$ cat src/rtl/timer_pkg.sv
// -----------------------------------------------------------------------------
// timer_pkg
// Shared definitions for the multi-channel pulse timer (timer_multi) and its
// per-channel engine (timer_channel).
//
// Contents:
//   - timer_mode_e : per-channel mode encoding (2 bits per channel on MODE)
//   - sel_width()  : width of the period-write channel selector (LD_SEL)
//
// Mode encoding:
//   2'b00 MODE_ONESHOT  : one-shot, triggers during a pulse are ignored
//   2'b01 MODE_RETRIG   : one-shot, a trigger during a pulse restarts it with
//                         the current period register value
//   2'b10 MODE_PERIODIC : free-running tick generator, reloads the active
//                         period at every terminal count
//   2'b11 MODE_RESERVED : handled exactly like MODE_ONESHOT
//
// Per-edge event priority inside a channel (highest first):
//   reset > ABORT > terminal count > trigger > count
// A trigger that lands on the terminal-count edge is dropped in every mode.
// -----------------------------------------------------------------------------
package timer_pkg;

    typedef enum logic [1:0] {
        MODE_ONESHOT  = 2'b00,
        MODE_RETRIG   = 2'b01,
        MODE_PERIODIC = 2'b10,
        MODE_RESERVED = 2'b11
    } timer_mode_e;

    // Width of the channel selector on the period write port. A single-channel
    // build still gets a 1-bit selector so the port never collapses to zero width.
    function automatic int sel_width(input int nch);
        return (nch > 1) ? $clog2(nch) : 1;
    endfunction

endpackage

$ cat src/rtl/timer_channel.sv
// -----------------------------------------------------------------------------
// timer_channel
// One channel of the multi-channel pulse timer: up-counter, active-period
// shadow, pulse flag and one-cycle expiry strobe, plus an optional trigger
// rising-edge detector.
//
// Configuration macro:
//   TIMER_MULTI_TRG_EDGE_EN : when defined, trg is qualified by a registered
//                             rising-edge detector (a held-high trg yields a
//                             single trigger, taking effect one edge later).
//                             When undefined, trg is level-sensitive.
//
// Ports:
//   clk     in   clock, rising edge
//   rst_n   in   asynchronous active-low reset
//   trg     in   trigger request
//   mode    in   channel mode (timer_pkg::timer_mode_e encoding)
//   abort   in   synchronous stop, beats terminal count and trigger
//   period  in   current value of this channel's period register
//   out     out  registered pulse flag
//   done    out  registered one-cycle expiry / tick strobe
// -----------------------------------------------------------------------------
module timer_channel
    import timer_pkg::*;
#(
    parameter int               WIDTH          = 8,
    parameter logic [WIDTH-1:0] DEFAULT_PERIOD = {WIDTH{1'b1}}
) (
    input  logic             clk,
    input  logic             rst_n,
    input  logic             trg,
    input  logic [1:0]       mode,
    input  logic             abort,
    input  logic [WIDTH-1:0] period,
    output logic             out,
    output logic             done
);

    localparam logic [WIDTH-1:0] ZERO = {WIDTH{1'b0}};
    localparam logic [WIDTH-1:0] ONE  = {{(WIDTH-1){1'b0}}, 1'b1};

    logic [WIDTH-1:0] cnt_r;
    logic [WIDTH-1:0] act_r;
    logic             out_r;
    logic             done_r;

    logic [WIDTH-1:0] cnt_nxt_s;
    logic [WIDTH-1:0] act_nxt_s;
    logic             out_nxt_s;
    logic             done_nxt_s;

    logic             trg_s;
    logic             term_s;
    logic             period_ok_s;
    timer_mode_e      mode_s;

`ifdef TIMER_MULTI_TRG_EDGE_EN
    logic trg_q_r;
    logic trg_edge_r;

    // Rising-edge detector on trg; the detected edge is itself registered so
    // the channel sees exactly one trigger per low-to-high transition.
    always_ff @(posedge clk or negedge rst_n) begin
        if (!rst_n) begin
            trg_q_r    <= 1'b0;
            trg_edge_r <= 1'b0;
        end else begin
            trg_q_r    <= trg;
            trg_edge_r <= trg & ~trg_q_r;
        end
    end

    assign trg_s = trg_edge_r;
`else
    assign trg_s = trg;
`endif

    assign mode_s      = timer_mode_e'(mode);
    assign period_ok_s = (period != ZERO);
    // Last counted cycle of the current shot. An active period of zero (only
    // reachable by a periodic reload of P=0) wraps to 2**WIDTH cycles.
    assign term_s      = out_r & (cnt_r == (act_r - ONE));

    // Next-state decode following the per-edge event priority.
    always_comb begin
        cnt_nxt_s  = cnt_r;
        act_nxt_s  = act_r;
        out_nxt_s  = out_r;
        done_nxt_s = 1'b0;

        if (abort) begin
            out_nxt_s = 1'b0;
            cnt_nxt_s = ZERO;
        end else if (term_s) begin
            cnt_nxt_s  = ZERO;
            done_nxt_s = 1'b1;
            case (mode_s)
                MODE_PERIODIC: begin
                    // Keep running; a period written since the last reload
                    // takes effect from here.
                    out_nxt_s = 1'b1;
                    act_nxt_s = period;
                end
                default: begin
                    out_nxt_s = 1'b0;
                end
            endcase
        end else if (trg_s && !out_r) begin
            if (period_ok_s) begin
                out_nxt_s = 1'b1;
                cnt_nxt_s = ZERO;
                act_nxt_s = period;
            end else begin
                // Period register of zero disables the channel.
                out_nxt_s = 1'b0;
            end
        end else if (trg_s && (mode_s == MODE_RETRIG) && period_ok_s) begin
            // Retrigger: restart the shot with the current period, no DONE.
            cnt_nxt_s = ZERO;
            act_nxt_s = period;
        end else if (out_r) begin
            cnt_nxt_s = cnt_r + ONE;
        end else begin
            cnt_nxt_s = cnt_r;
        end
    end

    // Channel state registers.
    always_ff @(posedge clk or negedge rst_n) begin
        if (!rst_n) begin
            cnt_r  <= ZERO;
            act_r  <= DEFAULT_PERIOD;
            out_r  <= 1'b0;
            done_r <= 1'b0;
        end else begin
            cnt_r  <= cnt_nxt_s;
            act_r  <= act_nxt_s;
            out_r  <= out_nxt_s;
            done_r <= done_nxt_s;
        end
    end

    assign out  = out_r;
    assign done = done_r;

endmodule

$ cat src/rtl/timer_multi.sv
// -----------------------------------------------------------------------------
// timer_multi
// NCH-channel programmable pulse timer with WIDTH-bit counters. Each channel
// produces an OUT pulse of its active period after a trigger, in one-shot,
// retriggerable one-shot or periodic mode. Periods are loaded at runtime via
// a shared write port; a write never disturbs a pulse already running.
//
// Configuration macro:
//   TIMER_MULTI_TRG_EDGE_EN : edge-qualified triggers (see timer_channel).
//
// Parameters:
//   NCH            number of channels (1..16)
//   WIDTH          counter / period width
//   DEFAULT_PERIOD reset value of every period register and active shadow
//
// Ports:
//   CLK      in   clock, rising edge
//   R        in   asynchronous active-low reset
//   TRG      in   [NCH]       per-channel trigger
//   MODE     in   [2*NCH]     per-channel mode, channel c on MODE[2c+1:2c]
//   ABORT    in   [NCH]       per-channel synchronous stop
//   LD_WE    in   period write strobe
//   LD_SEL   in   [sel_width] channel index of the period write
//   LD_DATA  in   [WIDTH]     period value to write
//   OUT      out  [NCH]       per-channel pulse (registered)
//   DONE     out  [NCH]       per-channel expiry / tick strobe (registered)
//   BUSY     out  OR of all OUT bits
// -----------------------------------------------------------------------------
module timer_multi
    import timer_pkg::*;
#(
    parameter int               NCH            = 4,
    parameter int               WIDTH          = 8,
    parameter logic [WIDTH-1:0] DEFAULT_PERIOD = 8'hFF
) (
    input  logic                      CLK,
    input  logic                      R,
    input  logic [NCH-1:0]            TRG,
    input  logic [2*NCH-1:0]          MODE,
    input  logic [NCH-1:0]            ABORT,
    input  logic                      LD_WE,
    input  logic [sel_width(NCH)-1:0] LD_SEL,
    input  logic [WIDTH-1:0]          LD_DATA,
    output logic [NCH-1:0]            OUT,
    output logic [NCH-1:0]            DONE,
    output logic                      BUSY
);

    localparam int SEL_W = sel_width(NCH);

    logic [WIDTH-1:0] period_r [NCH];

    // Period register bank. A selector that matches no channel index writes
    // nothing, which is how out-of-range selects are ignored.
    always_ff @(posedge CLK or negedge R) begin
        if (!R) begin
            for (int c = 0; c < NCH; c++) begin
                period_r[c] <= DEFAULT_PERIOD;
            end
        end else begin
            for (int c = 0; c < NCH; c++) begin
                if (LD_WE && (LD_SEL == SEL_W'(c))) begin
                    period_r[c] <= LD_DATA;
                end else begin
                    period_r[c] <= period_r[c];
                end
            end
        end
    end

    for (genvar c = 0; c < NCH; c++) begin : g_ch
        timer_channel #(
            .WIDTH          (WIDTH),
            .DEFAULT_PERIOD (DEFAULT_PERIOD)
        ) u_channel (
            .clk    (CLK),
            .rst_n  (R),
            .trg    (TRG[c]),
            .mode   (MODE[2*c +: 2]),
            .abort  (ABORT[c]),
            .period (period_r[c]),
            .out    (OUT[c]),
            .done   (DONE[c])
        );
    end

    // Every OUT bit is a flop, so BUSY is glitch-free without its own register.
    assign BUSY = |OUT;

endmodule

$ cat config.mk
export PLATFORM = asap7
export DESIGN_NAME = timer_multi
export DESIGN_NICKNAME = d
export VERILOG_FILES = /design/src/rtl/timer_pkg.sv /design/src/rtl/timer_channel.sv /design/src/rtl/timer_multi.sv
export SDC_FILE = /design/constraint.sdc
export NUM_CORES = 1
export LEC_CHECK = 0
export BUFFER_PORTS_ARGS = -buffer_cell BUFx2_ASAP7_75t_R
export CORE_ASPECT_RATIO = 1.1
export CORE_UTILIZATION = 60
export CORNER = WC
export DETAILED_ROUTE_END_ITERATION = 12
export PLACE_DENSITY = 0.83
export RECOVER_POWER = 25
export SLEW_MARGIN = 30
export SYNTH_ARGS = -nofsm -noshare
export SYNTH_HDL_FRONTEND = slang
export SYNTH_SLANG_ARGS = --single-unit
$ cat constraint.sdc
# times in ps, capacitances in fF
create_clock -name CLK -period 668 [get_ports CLK]
set_input_delay 33.4 -clock CLK [delete_from_list [all_inputs] [get_ports CLK]]
set_output_delay 33.4 -clock CLK [all_outputs]
set_load 5 [all_outputs]
$ cat asap7_excerpts/config.mk
# Some lines of asap7/config.mk
# A value set with ?= is a default, which the design's own settings replace.
export DONT_USE_CELLS          = *x1p*_ASAP7* *xp*_ASAP7*
export DONT_USE_CELLS          += SDF* ICG*
export PLACE_DENSITY ?= 0.60
export MIN_ROUTING_LAYER       ?= M2
export MIN_CLK_ROUTING_LAYER   ?= M4
export MAX_ROUTING_LAYER       ?= M7
$ cat asap7_excerpts/tech.lef
# Some lines of asap7/lef/asap7_tech_1x_201209.lef
LAYER M2
  TYPE ROUTING ;
  DIRECTION HORIZONTAL ;
  WIDTH 0.018 ;
  PITCH 0.045 0.036 ;
END M2
LAYER M3
  TYPE ROUTING ;
  DIRECTION VERTICAL ;
  PITCH 0.036 ;
  WIDTH 0.018 ;
END M3
LAYER M4
  TYPE ROUTING ;
  DIRECTION HORIZONTAL ;
  PITCH 0.048 ;
  WIDTH 0.024 ;
END M4
LAYER M5
  TYPE ROUTING ;
  DIRECTION VERTICAL ;
  PITCH 0.048 ;
  WIDTH 0.024 ;
END M5
LAYER M6
  TYPE ROUTING ;
  DIRECTION HORIZONTAL ;
  PITCH 0.064 ;
  WIDTH 0.032 ;
END M6
LAYER M7
  TYPE ROUTING ;
  DIRECTION VERTICAL ;
  PITCH 0.064 ;
  WIDTH 0.032 ;
  TYPE ROUTING ;
  DIRECTION VERTICAL ;
END M7
# Some lines of asap7/lef/asap7sc7p5t_28_R_1x_220121a.lef
SITE asap7sc7p5t
  CLASS CORE ;
  SIZE 0.054 BY 0.270 ;
END asap7sc7p5t
$ cat asap7_excerpts/setRC.tcl
# Some lines of asap7/setRC.tcl
# Resistance in kohm and capacitance in fF, per um of wire. Final timing uses extracted values instead.
set_layer_rc -layer M2 -resistance 4.62311E-02 -capacitance 1.84542E-01
set_layer_rc -layer M3 -resistance 3.63251E-02 -capacitance 1.53955E-01
set_layer_rc -layer M4 -resistance 2.03083E-02 -capacitance 1.89434E-01
set_layer_rc -layer M5 -resistance 1.93005E-02 -capacitance 1.71593E-01
set_layer_rc -layer M6 -resistance 1.18619E-02 -capacitance 1.76146E-01
set_layer_rc -layer M7 -resistance 1.25311E-02 -capacitance 1.47030E-01
set_wire_rc -signal -resistance 3.23151E-02 -capacitance 1.73323E-01
set_wire_rc -clock -resistance 5.13971E-02 -capacitance 1.44549E-01
$ cat asap7_excerpts/cells.lib
/* Parts of the Liberty data used for synthesis and timing (excerpt, values as in the source).
   Cells: for some kinds of gate, the type with the most instances after synthesis (run 1). It also
   covers part of the worst setup path after synthesis (run 1). Delay tables are given for some arcs
   of that path, cut to the rows and columns near its slews and loads. Of an arc's conditions, only
   those that set its delay on the path are kept. All files have the units and conditions of the
   first. Everything else is left out. */
/* asap7/lib/NLDM/asap7sc7p5t_AO_RVT_SS_nldm_211120.lib.gz */
library (asap7sc7p5t_AO_RVT_SS_nldm_211120) {
  delay_model : table_lookup;
  capacitive_load_unit (1,ff);
  leakage_power_unit : "1pW";
  time_unit : "1ps";
  voltage_unit : "1V";
  input_threshold_pct_fall : 50;
  input_threshold_pct_rise : 50;
  nom_temperature : 100;
  nom_voltage : 0.63;
  output_threshold_pct_fall : 50;
  output_threshold_pct_rise : 50;
  slew_lower_threshold_pct_fall : 10;
  slew_lower_threshold_pct_rise : 10;
  slew_upper_threshold_pct_fall : 90;
  slew_upper_threshold_pct_rise : 90;
  operating_conditions (PVT_0P63V_100C) {
    process : 1;
    temperature : 100;
    voltage : 0.63;
  }
  lu_table_template (delay_template_7x7_x1) {
    variable_1 : input_net_transition;
    variable_2 : total_output_net_capacitance;
  }
  cell (AO21x1_ASAP7_75t_R) {
    area : 0.08748;
    leakage_power () {
      value : 1595.57;
    }
    pin (Y) {
      direction : output;
      function : "(A1 * A2) + (B)";
      max_capacitance : 46.08;
    }
    pin (A1) {
      direction : input;
      capacitance : 0.514506;
    }
    pin (A2) {
      direction : input;
      capacitance : 0.528252;
    }
    pin (B) {
      direction : input;
      capacitance : 0.529141;
    }
  }
  cell (AO32x1_ASAP7_75t_R) {
    area : 0.11664;
    pin (Y) {
      direction : output;
      function : "(A1 * A2 * A3) + (B1 * B2)";
      max_capacitance : 46.08;
      timing () {
        related_pin : "A1";
        timing_sense : positive_unate;
        timing_type : combinational;
        when : "(A2 * A3 * B1 * !B2)";
        cell_rise (delay_template_7x7_x1) {
          index_1 ("10, 20, 40");
          index_2 ("0.72, 1.44, 2.88");
          values ( \
            "33.7883, 39.6965, 49.9621", \
            "36.8552, 42.7514, 53.0324", \
            "42.9013, 48.8006, 59.0967" \
          );
        }
      }
    }
    pin (A1) {
      direction : input;
      capacitance : 0.466978;
    }
    pin (A2) {
      direction : input;
      capacitance : 0.382854;
    }
    pin (A3) {
      direction : input;
      capacitance : 0.431154;
    }
    pin (B1) {
      direction : input;
      capacitance : 0.415392;
    }
    pin (B2) {
      direction : input;
      capacitance : 0.373094;
    }
  }
}
/* asap7/lib/NLDM/asap7sc7p5t_INVBUF_RVT_SS_nldm_220122.lib.gz */
library (asap7sc7p5t_INVBUF_RVT_SS_nldm_211120) {
  lu_table_template (delay_template_7x7_x1) {
    variable_1 : input_net_transition;
    variable_2 : total_output_net_capacitance;
  }
  cell (BUFx2_ASAP7_75t_R) {
    area : 0.0729;
    pin (Y) {
      direction : output;
      function : "A";
      max_capacitance : 92.16;
      timing () {
        related_pin : "A";
        timing_sense : positive_unate;
        timing_type : combinational;
        cell_rise (delay_template_7x7_x1) {
          index_1 ("5, 10, 20, 40");
          index_2 ("1.44, 2.88, 5.76");
          values ( \
            "24.4071, 29.7048, 39.3654", \
            "26.3042, 31.6256, 41.1868", \
            "29.897, 35.1704, 44.8399", \
            "36.702, 41.9959, 51.6744" \
          );
        }
      }
    }
    pin (A) {
      direction : input;
      capacitance : 0.5065;
    }
  }
  cell (INVx1_ASAP7_75t_R) {
    area : 0.04374;
    leakage_power () {
      value : 707.158;
    }
    pin (Y) {
      direction : output;
      function : "!A";
      max_capacitance : 46.08;
    }
    pin (A) {
      direction : input;
      capacitance : 0.578766;
    }
  }
}
/* asap7/lib/NLDM/asap7sc7p5t_SEQ_RVT_SS_nldm_220123.lib */
library (asap7sc7p5t_SEQ_RVT_SS_nldm_220123) {
  cell (DFFASRHQNx1_ASAP7_75t_R) {
    area : 0.37908;
    leakage_power () {
      value : 4004.39;
    }
    pin (QN) {
      direction : output;
      function : "IQN";
      max_capacitance : 46.08;
    }
    pin (CLK) {
      direction : input;
      capacitance : 0.433982;
    }
    pin (D) {
      direction : input;
      capacitance : 0.527811;
    }
    pin (RESETN) {
      direction : input;
      capacitance : 0.704025;
    }
    pin (SETN) {
      direction : input;
      capacitance : 1.02641;
    }
    ff (IQN,IQNN) {
      clear : "!SETN";
      clocked_on : "CLK";
      next_state : "!D";
      preset : "!RESETN";
    }
  }
}
/* asap7/lib/NLDM/asap7sc7p5t_SIMPLE_RVT_SS_nldm_211120.lib.gz */
library (asap7sc7p5t_SIMPLE_RVT_SS_nldm_211120) {
  lu_table_template (delay_template_7x7_x1) {
    variable_1 : input_net_transition;
    variable_2 : total_output_net_capacitance;
  }
  cell (AND5x1_ASAP7_75t_R) {
    area : 0.11664;
    pin (Y) {
      direction : output;
      function : "(A * B * C * D * E)";
      max_capacitance : 368.64;
      timing () {
        related_pin : "B";
        timing_sense : positive_unate;
        timing_type : combinational;
        cell_rise (delay_template_7x7_x1) {
          index_1 ("40, 80");
          index_2 ("5.76, 11.52, 23.04");
          values ( \
            "95.0646, 132.838, 206.76", \
            "103.938, 141.73, 215.678" \
          );
        }
      }
    }
    pin (A) {
      direction : input;
      capacitance : 0.481024;
    }
    pin (B) {
      direction : input;
      capacitance : 0.433086;
    }
    pin (C) {
      direction : input;
      capacitance : 0.431762;
    }
    pin (D) {
      direction : input;
      capacitance : 0.431474;
    }
    pin (E) {
      direction : input;
      capacitance : 0.469494;
    }
  }
  cell (NOR2x1_ASAP7_75t_R) {
    area : 0.08748;
    pin (Y) {
      direction : output;
      function : "(!A * !B)";
      max_capacitance : 46.08;
      timing () {
        related_pin : "A";
        timing_sense : negative_unate;
        timing_type : combinational;
        cell_rise (delay_template_7x7_x1) {
          index_1 ("20, 40");
          index_2 ("0.72, 1.44, 2.88");
          values ( \
            "18.4022, 23.1218, 32.4145", \
            "22.2957, 27.9085, 37.6717" \
          );
        }
      }
    }
    pin (A) {
      direction : input;
      capacitance : 0.940205;
    }
    pin (B) {
      direction : input;
      capacitance : 0.955654;
    }
  }
  cell (XNOR2x2_ASAP7_75t_R) {
    area : 0.16038;
    pin (Y) {
      direction : output;
      function : "(A * B) + (!A * !B)";
      max_capacitance : 92.16;
      timing () {
        related_pin : "B";
        timing_sense : negative_unate;
        timing_type : combinational;
        when : "!A";
        cell_fall (delay_template_7x7_x1) {
          index_1 ("40, 80, 160");
          index_2 ("1.44, 2.88");
          values ( \
            "61.3654, 66.9726", \
            "69.093, 74.6678", \
            "80.7825, 86.3606" \
          );
        }
      }
    }
    pin (A) {
      direction : input;
      capacitance : 0.902191;
    }
    pin (B) {
      direction : input;
      capacitance : 0.858791;
    }
  }
}
# The excerpt's cells in the synthesized netlist (run 1)
# synth_cells_by_type
cell_type,count,total_area_um2
DFFASRHQNx1,104,39.424
INVx1,65,2.843
AO21x1,59,5.161
NOR2x1,56,4.899
BUFx2,29,2.114
XNOR2x2,28,4.491
AND5x1,5,0.583
AO32x1,3,0.350
other types (33),309,34.905
all cells,658,94.770

# Worst setup path after synthesis (run 1), arc by arc
# OpenSTA, ideal clock, no wires.
# synth_launch
path_kind,register to register
launch_clk_at_ps,0.0
# synth_path_arcs
cell_type,pins,edges,input_transition_ps,fanout,load_cap_fF,arc_delay_ps
DFFASRHQNx1,CLK to QN,rise to rise,0.0,7,3.70,101.6
AND5x1,B to Y,rise to rise,73.2,6,4.46,93.9
XNOR2x2,B to Y,rise to fall,77.3,1,1.03,67.0
AOI21x1,A1 to Y,fall to rise,18.0,2,1.21,20.9
AOI211x1,A1 to Y,rise to fall,31.4,4,1.96,38.1
OR3x1,B to Y,fall to fall,55.1,1,0.59,51.8
BUFx3,A to Y,fall to fall,18.3,10,5.82,38.6
NOR2x1,A to Y,fall to rise,26.6,3,1.37,24.2
AO32x1,A1 to Y,rise to rise,32.7,1,0.51,38.9
BUFx2,A to Y,rise to rise,20.0,1,0.53,26.5
# synth_path_end
arrival_time_ps,501.4
required_time_ps,634.7
slack_ps,133.3

==> tab_implementation.tex, run 1 <==
\begin{tabular}{lr}
\hline
Metric & Value \\
\hline
\multicolumn{2}{l}{\textbf{Status}} \\
\quad Outcome & finished with violations \\
\quad Failing checks & slew limit \\
\multicolumn{2}{l}{\textbf{Drt}} \\
\quad Drt total wl & around 1.7 mm \\
\quad Number of nets still failing antenna checks after routing & 0 \\
\quad M2 layer wirelength in the final routing & 578 microns \\
\quad DRC violation count after routing & 0 \\
\quad Routed vias/inst & between 7 and 8 \\
\quad Routed wl M3 & 893 microns \\
\quad Routed wire length on M4 & 159 microns \\
\quad Overall via count from detail\_route & 6538 \\
\quad Routed wire length per instance & between 1.5 and 2 microns \\
\quad Iteration count of the initial detailed-routing pass & 4 \\
\quad Number of DRC violations after detailed-routing iteration 0 & 168 \\
\multicolumn{2}{l}{\textbf{Clocking}} \\
\quad Setup bufs post-CTS & 0 \\
\quad Buffer type at the clock tree root & BUFx4 \\
\quad Later-pin clock latency in the skew report & 96 ps \\
\quad Clock tree from TritonCTS & built \\
\quad Clock slew seen by the registers of the worst setup and hold paths & around 43 ps \\
\quad Total number of H-tree levels & 3 \\
\quad Post-CTS resize count & 0 \\
\quad Number of sinks on the clock net & 104 \\
\quad Number of buffers created by CTS & 9 \\
\quad Number of buffers on the longest clock path & 2 \\
\multicolumn{2}{l}{\textbf{Setup path}} \\
\quad Critical path start-end classification & flop to flop \\
\quad R2R Path End & g\_ch[2].u\_channel.act\_r[2] \\
\quad Path depth of the worst reg2reg path & 7 \\
\quad Crit path DAT & 644 ps \\
\quad Cell with the most instances on the worst path & NAND2x2 \\
\quad Endpoint class of the critical path & flop \\
\quad Type of element launching the critical path & flop \\
\quad Count of buffering cells on the critical path with inverters included & 0 \\
\quad Worst path cell trace & AND5x2 -> AND5x1 -> AOI211x1 -> OR5x2 -> NAND2x2 -> NAND2x2 -> AOI21x1 \\
\quad Required @ worst endpoint & 731 ps \\
\quad Family with the most delay on the worst path & simple AND/OR/NAND/NOR gates \\
\quad Cell type of the slowest stage on the worst timing path & DFFASRHQNx1 \\
\quad Critical register-to-register path startpoint & g\_ch[2].u\_channel.act\_r[4] \\
\quad Delay of the slowest critical-path stage & 129 ps \\
\quad Critical path fanouts, max & 16 \\
\quad Slack of the worst reg-to-reg path & 87 ps \\
\multicolumn{2}{l}{\textbf{Timing}} \\
\quad Maximum clock frequency & 1.723 GHz \\
\quad Minimum hold slack & 2.758 ps \\
\quad Setup-violating endpoint count in the final report & 0 \\
\quad Clock Skew & approximately 7.3 ps \\
\quad Unrepaired setup endpoints after global routing & false \\
\quad Worst rel slew slack & -24.26\% \\
\quad Final hold viol count & 0 \\
\quad Setup tns final & 0 ps \\
\quad Clock period minus worst slack & approximately 580 ps \\
\quad Actual transition at the worst max-transition pin & a little under 400 ps \\
\quad Final slew viol count & 92 \\
\quad Final period util & 86.90\% \\
\multicolumn{2}{l}{\textbf{Yosys}} \\
\quad Distinct cells, synth & 41 \\
\quad Synth Register Bits & 104 \\
\quad Leading area contributor after synthesis & DFFASRHQNx1 \\
\quad FFs w/ async S/R, synth & 100.0\% \\
\quad Leading post-synthesis cells by cell area & DFFASRHQNx1, AO21x1, NOR2x1 \\
\quad Number of cells produced by synthesis & 658 \\
\quad Leading post-synthesis cells by instance count & DFFASRHQNx1, INVx1, AO21x1 \\
\quad Syn avg cell area & 0.1440 sq um \\
\quad Library cell with the highest instance count after synthesis & DFFASRHQNx1 \\
\quad Mapped Area & 94.77 sq um \\
\quad Fraction of post-synthesis cell area in the top cell type by area & about two fifths \\
\quad Flip-flop cell with the highest count after synthesis & DFFASRHQNx1 \\
\quad Sequential-to-total area share from yosys stat & between 40\% and 50\% \\
\quad Number of warnings reported in the yosys synthesis log & 1 \\
\multicolumn{2}{l}{\textbf{Placed design}} \\
\quad Count of buffers from port buffering & 37 \\
\quad Global placer's final weighted congestion & $\sim$0.55 \\
\quad Half-perimeter wire length after detailed placement & 1.219 mm \\
\multicolumn{2}{l}{\textbf{Final layout}} \\
\quad Proportion of layout cells with a drive suffix above 1 & 24.97\% \\
\quad Count of antenna diodes in the layout & 0 \\
\quad Layout overhead on the synthesized area & 12.68\% \\
\quad Post-layout nets & roughly 840 \\
\multicolumn{2}{l}{\textbf{Power}} \\
\quad NetSw & 119.9 uW \\
\quad Leakage power of the design & 0.9702 uW \\
\quad Clk pwr share & 24.5\% \\
\quad Internal Dissipation & about 230 uW \\
\quad Highest ir drop seen on vdd & between 1 and 1.5 mV \\
\quad Sw frac & 34.13\% \\
\quad Cell area power density & 3289 nW/um\^{}2 \\
\quad Part of the total power dissipated in sequential elements & between 40\% and 50\% \\
\quad Comb pwr share & 29.0\% \\
\multicolumn{2}{l}{\textbf{Die}} \\
\quad Die height & about 15 microns \\
\quad Count of pins on the block boundary & 38 \\
\quad Core region area & 154.7 sq um \\
\quad Floorplan die area & between 200 and 250 sq um \\
\quad Die width & 13.98 microns \\
\quad Count of standard-cell rows & 48 \\
\quad Initial core utilization & between 60\% and 70\% \\
\multicolumn{2}{l}{\textbf{Global routing}} \\
\quad Pin count of the biggest net entering global routing & 49 \\
\quad GRT Util Overall & 9.862\% \\
\quad Global route overflow & 0 \\
\quad Via count of the first global-routing pass & roughly 6100 \\
\quad First-pass GRT wire length & about 2.8 mm \\
\multicolumn{2}{l}{\textbf{Job}} \\
\quad Max-cap violations & 0 \\
\multicolumn{2}{l}{\textbf{Worst hold path}} \\
\quad Start point of the worst min-delay path & ABORT[0] \\
\quad Hold EP & g\_ch[0].u\_channel.done \\
\quad HP Class & input port to flop \\
\quad Cell count of the worst hold path & 4 \\
\hline
\end{tabular}
-- cell type report --
cell class                 count  area, sq um
tie                          104        4.549
fill                         770        47.88
multi-input combinational    452        49.54
timing repair buffer          77        5.701
clock inverter                 1      0.07290
tap                           96        2.799
inverter                      65        2.843
sequential                   104        39.42
clock buffer                  14        1.852
-- worst max-delay path by stage --
| stage | start | endpoint | slack, ps | cells past startpoint |
|---|---|---|---|---|
| 6_report | g_ch[2].u_channel.act_r[4] | g_ch[2].u_channel.act_r[2] | 87 | 7 |
| 5_1_grt | g_ch[1].u_channel.act_r[0] | g_ch[1].u_channel.act_r[7] | 72 | 7 |
| 4_1_cts | g_ch[2].u_channel.act_r[4] | g_ch[2].u_channel.act_r[2] | 88 | 7 |
| 3_5_place_dp | g_ch[1].u_channel.act_r[0] | g_ch[1].u_channel.act_r[0] | 94 | 7 |
| 3_3_place_gp | g_ch[1].u_channel.act_r[0] | g_ch[1].u_channel.act_r[2] | 108 | 7 |
| 2_1_floorplan | g_ch[3].u_channel.act_r[1] | g_ch[3].u_channel.cnt_r[4] | 133 | 9 |
-- worst min-delay path, cell delays in order --
cell and delay [ps]:
BUFx2 19, BUFx2 30, BUFx2 29, NOR2x1 14
-- metal layers --
| layer | global-route usage (%) | vias up | share of wire, % |
|---|---|---|---|
| M2 | 22.11 | 3653 | 35 |
| M3 | 21.16 | 359 | 54 |
| M4 | 2.028 | 36 | 9.6 |
| M1 | - | 2490 | - |
| M6 | 0 | 0 | 0 |
| M5 | 2.610 | 0 | 1.9 |
| M7 | 0 | - | 0 |
-- sequential cells by signal (all words and copies together), names as in the netlist --
name	cells
g_ch.u_channel.act_r	32
g_ch.u_channel.done	4
g_ch.u_channel.cnt_r	32
g_ch.u_channel.out	4
period_r	32
-- power by group through the flow --
stage                     Combinational [uW]  Clock [uW]  Sequential [uW]
after floorplan                         91.0           0              159
after global placement                  96.2           0              166
after detailed placement                98.3           0              167
after CTS                                101        86.5              163
after global routing                     107        90.9              165
final                                    102        85.9              164
-- cell usage in the layout (no fill, tap or decap), types with 3 or more instances in the layout --
cell | Yosys | final
OR4x1 | 10 | 10
BUFx3 | 5 | 3
AO32x1 | 3 | 3
AOI22x1 | 8 | 8
AND5x1 | 5 | 5
OA21x2 | 12 | 12
AND3x4 | 5 | 5
NOR3x1 | 3 | 3
AOI211x1 | 5 | 5
BUFx4 | 1 | 9
OR2x2 | 11 | 11
BUFx2 | 29 | 73
INVx1 | 65 | 65
BUFx8 | 0 | 3
NAND3x1 | 8 | 8
OR3x1 | 35 | 35
AOI21x1 | 39 | 39
NOR2x1 | 56 | 56
OR5x1 | 3 | 3
XOR2x2 | 11 | 11
OA211x2 | 17 | 17
DFFASRHQNx1 | 104 | 104
NAND2x2 | 3 | 3
OAI21x1 | 15 | 15
OAI22x1 | 3 | 3
TIEHIx1 | 1 | 104
AND2x2 | 16 | 16
AO21x1 | 59 | 59
AO221x1 | 4 | 4
AND3x1 | 46 | 46
XNOR2x2 | 28 | 28
AND4x1 | 18 | 18
NAND2x1 | 18 | 18
-- per-stage QoR --
stage	util, %	std cells	power, uW	cell area, sq um	worst slack [ps]
finish	69.04	913	351.2	106.8	87.50
CTS	68.68	905	350.9	106.2	88.16
floorplan	-	761	250.3	99.28	133.3
detailed placement	65.98	859	265.0	102.0	94.46
global route	69.04	913	363.1	106.8	71.78
global placement	65.98	859	262.2	102.0	108.1
-- cells by family (layout without fill, tap and decap cells) --
kind of cell	count (synthesis)	after routing	synth area share [%]
simple gates	240	240	24.95
compound gates	172	172	20.54
flops	104	104	41.60
buf+inv	101	157	6.077
xor+xnor	40	40	6.785
other cells	1	104	0.04615
-- what timing repair did --
action / in CTS / in global routing
hold buffers: 31 / 4
hold endpoints to repair: 65 / 6
endpoints found under the setup margin: 0 / 0
No activity file was read; power rests on OpenSTA's default activity.
==> inputs of run 2 (changes only) <==
--- a/config.mk
+++ b/config.mk
@@ -5,6 +5,7 @@
 export SDC_FILE = /design/constraint.sdc
 export NUM_CORES = 1
 export LEC_CHECK = 0
+export ABC_AREA = 1
 export BUFFER_PORTS_ARGS = -buffer_cell BUFx2_ASAP7_75t_R
 export CORE_ASPECT_RATIO = 1.1
 export CORE_UTILIZATION = 60
==> constraint.sdc (replaced) <==
# times in ps, capacitances in fF
create_clock -name CLK -period 540 [get_ports CLK]
set_input_delay 27 -clock CLK [delete_from_list [all_inputs] [get_ports CLK]]
set_output_delay 27 -clock CLK [all_outputs]
set_load 5 [all_outputs]
==> run 2 against run 1 <==
  * Highest routed layer unchanged
  * Largest power group is now combinational logic
  * Sequential cell count stayed put
  * Worst hold slack better by 2.2 ps
  * Largest cell class unchanged
  * Sequential power up 22%
  * The flow finishes with violations (setup timing)
==> tab_implementation.tex, run 2 <==
\begin{tabular}{lr}
\hline
Metric & Value \\
\hline
\multicolumn{2}{l}{\textbf{Die}} \\
\quad Count of standard-cell rows & 52 (+8.3\%) \\
\quad Floorplan die area & 245.9 sq um (+16\%) \\
\quad Count of pins on the block boundary & 38 (unchanged) \\
\quad Initial core utilization & 61.45\% (+0.18 points) \\
\quad Core region area & 182.7 sq um (+18\%) \\
\quad Die height & 16.35 microns (+7.7\%) \\
\quad Die width & 15.04 microns (+7.6\%) \\
\multicolumn{2}{l}{\textbf{Clocking}} \\
\quad Number of sinks on the clock net & 104 (unchanged) \\
\quad Buffer type at the clock tree root & BUFx4 \\
\quad Later-pin clock latency in the skew report & 101 ps (+5 ps) \\
\quad Number of buffers created by CTS & 9 (unchanged) \\
\quad Clock tree from TritonCTS & built \\
\quad Total number of H-tree levels & 3 (unchanged) \\
\quad Number of buffers on the longest clock path & 2 (unchanged) \\
\quad Clock slew seen by the registers of the worst setup and hold paths & 48 ps (+4 ps) \\
\multicolumn{2}{l}{\textbf{Timing}} \\
\quad Clock Skew & 8.510 ps (+1.256 ps) \\
\quad Setup-violating endpoint count in the final report & 29 (+29) \\
\quad Clock period minus worst slack & 562.6 ps (-17.87 ps) \\
\quad Actual transition at the worst max-transition pin & 217.5 ps (-180.2 ps) \\
\quad Final period util & 104.2\% (+17 points) \\
\quad Final hold viol count & 0 (unchanged) \\
\quad Worst rel slew slack & 32.04\% (+56 points) \\
\quad Final slew viol count & 0 (-100\%) \\
\quad Maximum clock frequency & 1.777 GHz (+3.2\%) \\
\quad Unrepaired setup endpoints after global routing & true \\
\quad Worst Setup Slack, final & -22.63 ps (-110.1 ps) \\
\multicolumn{2}{l}{\textbf{Power}} \\
\quad Highest ir drop seen on vdd & 2.338 mV (+73\%) \\
\quad Cell area power density & 5105 nW/um\^{}2 (+55\%) \\
\quad Sw frac & 43.48\% (+9.4 points) \\
\quad Comb pwr share & 56.0\% (+27 points) \\
\quad Leakage power of the design & 1.265 uW (+30\%) \\
\quad Clk pwr share & 15.0\% (-9.5 points) \\
\quad Part of the total power dissipated in sequential elements & 29.0\% (-18 points) \\
\quad NetSw & 299.1 uW (+150\%) \\
\quad Internal Dissipation & 387.5 uW (+68\%) \\
\multicolumn{2}{l}{\textbf{Final layout}} \\
\quad Fill cells & 881 (+14\%) \\
\quad Final Non-Filler Cells & 1217 (+33\%) \\
\quad Count of antenna diodes in the layout & 0 (unchanged) \\
\quad Sequential standard cell area & 39.42 sq um (unchanged) \\
\quad Multi-input gate area in the final layout & 64.79 sq um (+31\%) \\
\quad Largest registers & g\_ch.u\_channel.act\_r x32, g\_ch.u\_channel.cnt\_r x32, period\_r x32 \\
\quad Layout overhead on the synthesized area & 20.01\% \\
\quad Final core area utilization & 73.75\% (+4.7 points) \\
\quad Commonest cells after routing, fill and taps aside & INVx1, BUFx2, DFFASRHQNx1, TIEHIx1, NOR2x1 \\
\quad Most common cell after layout, fill and taps aside & INVx1 \\
\quad Final design instance area without fill & 134.7 sq um (+26\%) \\
\quad Post-layout nets & 1138 (+35\%) \\
\quad Proportion of layout cells with a drive suffix above 1 & 27.76\% (+2.8 points) \\
\multicolumn{2}{l}{\textbf{Setup path}} \\
\quad Delay of the slowest critical-path stage & 112 ps (-17 ps) \\
\quad Endpoint class of the critical path & flop \\
\quad Critical path start-end classification & flop to flop \\
\quad Required @ worst endpoint & 613 ps (-118 ps) \\
\quad Type of element launching the critical path & flop \\
\quad Worst path cell trace & NAND3x1 -> INVx1 -> AOI21x1 -> BUFx3 -> NOR3x1 -> NOR2x1 -> NOR2x2 -> NAND3x2 -> OAI21x1 -> NOR2x2 -> BUFx2 -> NAND3x1 -> NAND2x2 \\
\quad Crit path DAT & 636 ps (-8 ps) \\
\quad Cell type of the slowest stage on the worst timing path & DFFASRHQNx1 \\
\quad Critical path fanouts, max & 3 (-13) \\
\multicolumn{2}{l}{\textbf{Placed design}} \\
\quad Count of buffers from port buffering & 37 (unchanged) \\
\quad Half-perimeter wire length after detailed placement & 1.477 mm (+21\%) \\
\quad Placed instance count & 1115 (+30\%) \\
\quad Placed inst area & 124.1 sq um (+22\%) \\
\quad Global placer's final weighted congestion & 0.5816 (+5.4\%) \\
\multicolumn{2}{l}{\textbf{Global routing}} \\
\quad First-pass GRT wire length & 3.250 mm (+18\%) \\
\quad Global route overflow & 0 (unchanged) \\
\quad Via count of the first global-routing pass & 7155 (+18\%) \\
\quad GRT Util Overall & 10.06\% (+0.20 points) \\
\quad Pin count of the biggest net entering global routing & 55 (+12\%) \\
\multicolumn{2}{l}{\textbf{Drt}} \\
\quad Drt total wl & 2.078 mm (+25\%) \\
\quad Number of nets still failing antenna checks after routing & 0 (unchanged) \\
\quad Routed wire length per instance & 1.707 microns (-6.3\%) \\
\quad Routed vias/inst & 6.375 (-11\%) \\
\quad Number of DRC violations after detailed-routing iteration 0 & 129 (-23\%) \\
\quad Iteration count of the initial detailed-routing pass & 4 (unchanged) \\
\quad DRC violation count after routing & 0 (unchanged) \\
\quad Overall via count from detail\_route & 7758 (+19\%) \\
\multicolumn{2}{l}{\textbf{Yosys}} \\
\quad FFs w/ async S/R, synth & 100.0\% (unchanged) \\
\quad Flip-flop cell with the highest count after synthesis & DFFASRHQNx1 \\
\quad Leading post-synthesis cells by cell area & DFFASRHQNx1, NOR2x1, OAI21x1 \\
\quad Dominant combinational cell family by area after synthesis & simple AND/OR/NAND/NOR gates \\
\quad Leading area contributor after synthesis & DFFASRHQNx1 \\
\quad Distinct cells, synth & 35 (-15\%) \\
\quad Mapped Area & 112.3 sq um (+18\%) \\
\quad Library cell with the highest instance count after synthesis & INVx1 \\
\quad Sequential-to-total area share from yosys stat & 35.11\% (-6.5 points) \\
\quad Fraction of post-synthesis cell area in the top cell type by area & 35.11\% (-6.5 points) \\
\quad Syn avg cell area & 0.1309 sq um (-9.1\%) \\
\quad Compound-cell area share of the yosys netlist & 16.01\% (-4.5 points) \\
\quad Adder-cell share of the synthesized area & 0\% (unchanged) \\
\quad Number of warnings reported in the yosys synthesis log & 1 (unchanged) \\
\quad Leading post-synthesis cells by instance count & INVx1, DFFASRHQNx1, NOR2x1 \\
\quad Area share of and/or/nand/nor cells after synthesis & 33.39\% (+8.4 points) \\
\quad Synth Register Bits & 104 (unchanged) \\
\quad Number of cells produced by synthesis & 858 (+30\%) \\
\quad Synthesized-area fraction occupied by xor and xnor cells & 6.713\% (-0.071 points) \\
\multicolumn{2}{l}{\textbf{Status}} \\
\quad Failing checks & setup timing \\
\quad Outcome & finished with violations \\
\multicolumn{2}{l}{\textbf{Worst hold path}} \\
\quad HP Class & input port to flop \\
\multicolumn{2}{l}{\textbf{Job}} \\
\quad Max-cap violations & 0 (unchanged) \\
\hline
\end{tabular}
[run 2: cell count changes after synthesis, sizes merged, moves of 15 or more]
cell	change
NOR2	+49
AND3	-24
AOI21	-15
INV	+98
OAI21	+61
XOR2	+32
XNOR2	-25
NAND2	+83
NAND3	+40
OA211	-16
[run 2: cells by family after synthesis]
group / Yosys count
xor+xnor: 47
buf+inv: 190
compound gates: 164
flops: 104
other cells: 1
simple gates: 352
[run 2: area by class of cell]
| type | instances | share of cell area (%) |
|---|---|---|
| clock buffers | 12 | 1.114 |
| repair inverters | 1 | 0.06492 |
| tie cells | 104 | 3.376 |
| multi-input cells | 563 | 48.08 |
| inverters | 163 | 5.551 |
| flip-flops and latches | 104 | 29.26 |
| well taps | 104 | 2.251 |
| clock inverters | 3 | 0.2056 |
| repair buffers | 163 | 10.10 |
[run 2: layer usage]
metal	routed length, microns	vias up	global-route usage (%)
M1	-	3078	-
M2	702	4265	21.93
M3	1172	373	22.83
M4	153	42	1.453
M5	50	0	2.416
M6	0	0	0
M7	0	-	0
[run 2: final timing paths]
kind | startpoint | to | slack, ps | depth (start not counted)
max | g_ch[1].u_channel.act_r[3] | g_ch[1].u_channel.act_r[0] | -23 | 13
min | LD_WE | period_r[15] | 5 | 3
max reg2reg | g_ch[1].u_channel.act_r[3] | g_ch[1].u_channel.act_r[0] | -23 | 13
min reg2reg | g_ch[3].u_channel.cnt_r[6] | g_ch[3].u_channel.cnt_r[6] | 82 | 1
max in group asynchronous | R | g_ch[0].u_channel.cnt_r[6] | 194 | 7
min in group asynchronous | R | g_ch[3].u_channel.act_r[4] | 45 | 4
[run 2: power groups by stage]
stage | logic (uW) | clock network [uW] | registers, uW
2_1_floorplan | 289 | 0 | 204
3_3_place_gp | 331 | 0 | 204
3_5_place_dp | 335 | 0 | 204
4_1_cts | 355 | 104 | 199
5_1_grt | 403 | 109 | 202
6_report | 385 | 103 | 200
[run 2: metrics by stage]
stage	power [uW]	TNS (ps)	hold WS (ps)	setup WS, ps
finish	687.9	-236.9	4.926	-22.63
global route	713.4	-1067	1.022	-39.29
CTS	657.7	-16.18	3.022	-4.552
detailed placement	539.7	-91.29	56.36	-12.96
global placement	534.7	-15.17	56.37	-2.281
floorplan	493.3	-246.1	-15.84	-18.23
[run 2: what timing repair did]
item	in CTS	in global routing
endpoints found under the setup margin	32	57
setup buffers	15	28
hold buffers	31	2
pin swaps	27	46
gates cloned	2	0
gates resized for setup	8	26
endpoints found under the hold margin	100	18
[run 2: worst max-delay path, delay by kind of cell (launching register included)]
kind	cells	cell delay, ps
compound gates	2	60
simple gates	8	245
flops	1	112
buf+inv	3	116
==> inputs of run 3 (changes only) <==
--- a/config.mk
+++ b/config.mk
@@ -8,6 +8,7 @@
 export ABC_AREA = 1
 export BUFFER_PORTS_ARGS = -buffer_cell BUFx2_ASAP7_75t_R
 export CORE_ASPECT_RATIO = 1.1
+export CORE_MARGIN = 1
 export CORE_UTILIZATION = 60
 export CORNER = WC
 export DETAILED_ROUTE_END_ITERATION = 12
==> constraint.sdc (replaced) <==
# times in ps, capacitances in fF
create_clock -name CLK -period 540 [get_ports CLK]
set_input_delay 81 -clock CLK [delete_from_list [all_inputs] [get_ports CLK]]
set_output_delay 81 -clock CLK [all_outputs]
set_load 5 [all_outputs]
==> run 3 against run 2 <==
  * The run ends with slew limit, setup timing unresolved
  * First-iteration DRC count grew 16%
  * Sequential cell count unchanged
  * Clock skew fell by 0.29 ps
  * Via count down 2.7%
  * Clock-buffer cell count unchanged
  * Clock power down 5%
  * Critical endpoint is now g_ch[1].u_channel.act_r[7]
  * Largest cell class unchanged
  * Highest routed layer unchanged
==> tab_implementation.tex, run 3 (synthesized netlist as in run 2, its figures left out) <==
\begin{tabular}{lr}
\hline
Metric & Value \\
\hline
\multicolumn{2}{l}{\textbf{Clocking}} \\
\quad Total number of H-tree levels & 3 (unchanged) \\
\quad Number of buffers on the longest clock path & 2 (unchanged) \\
\quad Number of buffers created by CTS & 9 (unchanged) \\
\quad Clock tree from TritonCTS & built \\
\quad Number of sinks on the clock net & 104 (unchanged) \\
\quad Clock slew seen by the registers of the worst setup and hold paths & 45 ps (-3 ps) \\
\quad Later-pin clock latency in the skew report & 100 ps (about the same) \\
\quad Buffer type at the clock tree root & BUFx4 \\
\multicolumn{2}{l}{\textbf{Power}} \\
\quad Clk pwr share & 14.6\% (-0.4 points) \\
\quad Part of the total power dissipated in sequential elements & 29.9\% (+0.9 points) \\
\quad Comb pwr share & 55.4\% (-0.6 points) \\
\quad Cell area power density & 5084 nW/um\^{}2 (-0.40\%) \\
\quad Leakage power of the design & 1.208 uW (-4.5\%) \\
\quad Highest ir drop seen on vdd & 1.915 mV (-18\%) \\
\quad Sw frac & 43.64\% (+0.16 points) \\
\quad Internal Dissipation & 375.1 uW (-3.2\%) \\
\quad NetSw & 291.4 uW (-2.6\%) \\
\multicolumn{2}{l}{\textbf{Placed design}} \\
\quad Half-perimeter wire length after detailed placement & 1.504 mm (+1.9\%) \\
\quad Placed inst area & 124.1 sq um (about the same) \\
\quad Count of buffers from port buffering & 37 (unchanged) \\
\quad Global placer's final weighted congestion & 0.5857 (+0.70\%) \\
\multicolumn{2}{l}{\textbf{Timing}} \\
\quad Worst Setup Slack, final & -4.388 ps (+18.24 ps) \\
\quad Setup tns final & -12.72 ps (+224.2 ps) \\
\quad Maximum clock frequency & 1.837 GHz (+3.3\%) \\
\quad Final period util & 100.8\% (-3.4 points) \\
\quad Final slew viol count & 49 (+49) \\
\quad Final hold viol count & 0 (unchanged) \\
\quad Clock period minus worst slack & 544.4 ps (-18.24 ps) \\
\quad Actual transition at the worst max-transition pin & 431.2 ps (+213.8 ps) \\
\quad Setup-violating endpoint count in the final report & 7 (-76\%) \\
\quad Clock Skew & 8.216 ps (-0.2938 ps) \\
\quad Worst rel slew slack & -34.76\% (-67 points) \\
\quad Unrepaired setup endpoints after global routing & true \\
\multicolumn{2}{l}{\textbf{Job}} \\
\quad Max-cap violations & 0 (unchanged) \\
\multicolumn{2}{l}{\textbf{Drt}} \\
\quad Iteration count of the initial detailed-routing pass & 4 (unchanged) \\
\quad Routed vias/inst & 6.440 (+1.0\%) \\
\quad Overall via count from detail\_route & 7548 (-2.7\%) \\
\quad Drt total wl & 1.950 mm (-6.2\%) \\
\quad Number of DRC violations after detailed-routing iteration 0 & 150 (+16\%) \\
\quad DRC violation count after routing & 0 (unchanged) \\
\quad Number of nets still failing antenna checks after routing & 0 (unchanged) \\
\quad Routed wire length per instance & 1.664 microns (-2.6\%) \\
\multicolumn{2}{l}{\textbf{Final layout}} \\
\quad Fill cells & 919 (+4.3\%) \\
\quad Largest registers & g\_ch.u\_channel.act\_r x32, g\_ch.u\_channel.cnt\_r x32, period\_r x32 \\
\quad Count of antenna diodes in the layout & 0 (unchanged) \\
\quad Commonest cells after routing, fill and taps aside & INVx1, DFFASRHQNx1, TIEHIx1 \\
\quad Final design instance area without fill & 131.3 sq um (-2.5\%) \\
\quad Post-layout nets & 1092 (-4.0\%) \\
\quad Most common cell after layout, fill and taps aside & INVx1 \\
\quad Proportion of layout cells with a drive suffix above 1 & 25.00\% (-2.8 points) \\
\quad Layout overhead on the synthesized area & 16.96\% \\
\multicolumn{2}{l}{\textbf{Die}} \\
\quad Count of pins on the block boundary & 38 (unchanged) \\
\quad Initial core utilization & 61.45\% (unchanged) \\
\quad Die width & 15.04 microns (unchanged) \\
\quad Count of standard-cell rows & 52 (unchanged) \\
\quad Core region area & 182.7 sq um (unchanged) \\
\quad Floorplan die area & 245.9 sq um (unchanged) \\
\quad Die height & 16.35 microns (unchanged) \\
\multicolumn{2}{l}{\textbf{Global routing}} \\
\quad Global route overflow & 0 (unchanged) \\
\quad First-pass GRT wire length & 3.215 mm (-1.1\%) \\
\quad GR Layer Usage M4 & 1.692\% (+0.24 points) \\
\quad Global routing M3 resource utilization & 21.96\% (-0.87 points) \\
\quad Pin count of the biggest net entering global routing & 49 (-11\%) \\
\quad Most congested layer reported by global routing & M3 \\
\quad M2 track demand over resource & 21.71\% (-0.23 points) \\
\quad GRT Util Overall & 9.862\% (-0.20 points) \\
\quad Via count of the first global-routing pass & 7140 (-0.21\%) \\
\multicolumn{2}{l}{\textbf{Setup path}} \\
\quad Critical path start-end classification & flop to flop \\
\quad Type of element launching the critical path & flop \\
\quad Endpoint class of the critical path & flop \\
\quad Crit path DAT & 617 ps (-19 ps) \\
\quad Required @ worst endpoint & 613 ps (about the same) \\
\quad Critical path fanouts, max & 4 (+1) \\
\multicolumn{2}{l}{\textbf{Status}} \\
\quad Outcome & finished with violations \\
\quad Failing checks & slew limit, setup timing \\
\multicolumn{2}{l}{\textbf{Worst hold path}} \\
\quad HP Class & input port to flop \\
\hline
\end{tabular}
[run 3: changes by cell type in the layout (fill, tap and decap cells not counted), moves of 2 or more]
cell     before  now
BUFx2       125   80
BUFx3        19   22
NAND2x1      82   79
NAND2x2      22   25
BUFx10        2    0
INVx4         2    4
NAND3x1      37   35
NAND3x2      11   13
[run 3: final timing paths]
| check | from | to | slack [ps] | cells past startpoint |
|---|---|---|---|---|
| max | g_ch[1].u_channel.act_r[1] | g_ch[1].u_channel.act_r[7] | -4 | 13 |
| min | ABORT[2] | g_ch[2].u_channel.done | 14 | 2 |
| max reg2reg | g_ch[1].u_channel.act_r[1] | g_ch[1].u_channel.act_r[7] | -4 | 13 |
| min reg2reg | g_ch[3].u_channel.cnt_r[6] | g_ch[3].u_channel.cnt_r[6] | 84 | 1 |
| max in group asynchronous | R | g_ch[1].u_channel.act_r[7] | 231 | 2 |
| min in group asynchronous | R | g_ch[1].u_channel.cnt_r[1] | 76 | 1 |
[run 3: critical path: stages (launching register included)]
cell	delay (ps)
DFFASRHQNx1	103
BUFx3	41
NAND2x2	27
NOR2x2	32
AOI21x1	38
NOR2x1	27
XOR2x2	52
NAND2x1	16
NOR2x1	18
AOI21x1	25
NAND2x2	47
BUFx2	48
NAND3x1	23
NAND2x2	20
[run 3: layout make-up]
cell class	instances	area, sq um	area share (%)
multi-input cells	563	65.04	49.53
repair buffers	118	10.10	7.694
clock buffers	12	1.341	1.021
clock inverters	4	0.3353	0.2554
inverters	163	7.494	5.707
tie cells	104	4.549	3.464
flip-flops and latches	104	39.42	30.02
well taps	104	3.033	2.309
[run 3: repair_timing]
item,CTS,global route
cloned,1,0
setup endpoints to repair,31,57
pin swaps,5,56
hold buffers,1,0
resized for setup,3,34
hold endpoints to repair,1,0
setup buffers,7,27
[run 3: through the flow]
step / setup slack [ps] / hold slack (ps) / cells / util (%) / power [uW]
2_1_floorplan: -18.23 / 38.16 / 961 / - / 493.3
3_3_place_gp: -8.732 / 81.86 / 1116 / 67.91 / 535.2
3_5_place_dp: -18.56 / 83.31 / 1116 / 67.91 / 539.8
4_1_cts: -2.443 / 8.680 / 1141 / 69.29 / 641.0
5_1_grt: -25.15 / 6.607 / 1172 / 71.87 / 694.1
6_report: -4.388 / 14.40 / 1172 / 71.87 / 667.7
[run 3: power groups by stage]
stage	Combinational [uW]	Sequential (uW)	Clock, uW
final	370	200	97.8
after global routing	388	202	104
after CTS	343	200	98.5
after detailed placement	335	205	0
after global placement	331	204	0
after floorplan	289	204	0
[run 3: metal layers]
metal  up-vias  share of wire (%)  wire length (microns)
M2        4149                 34                    668
M4          44                8.9                    173
M1        2988                  -                      -
M5           0                2.7                     52
M7           -                  0                      0
M3         367                 54                   1055
M6           0                  0                      0
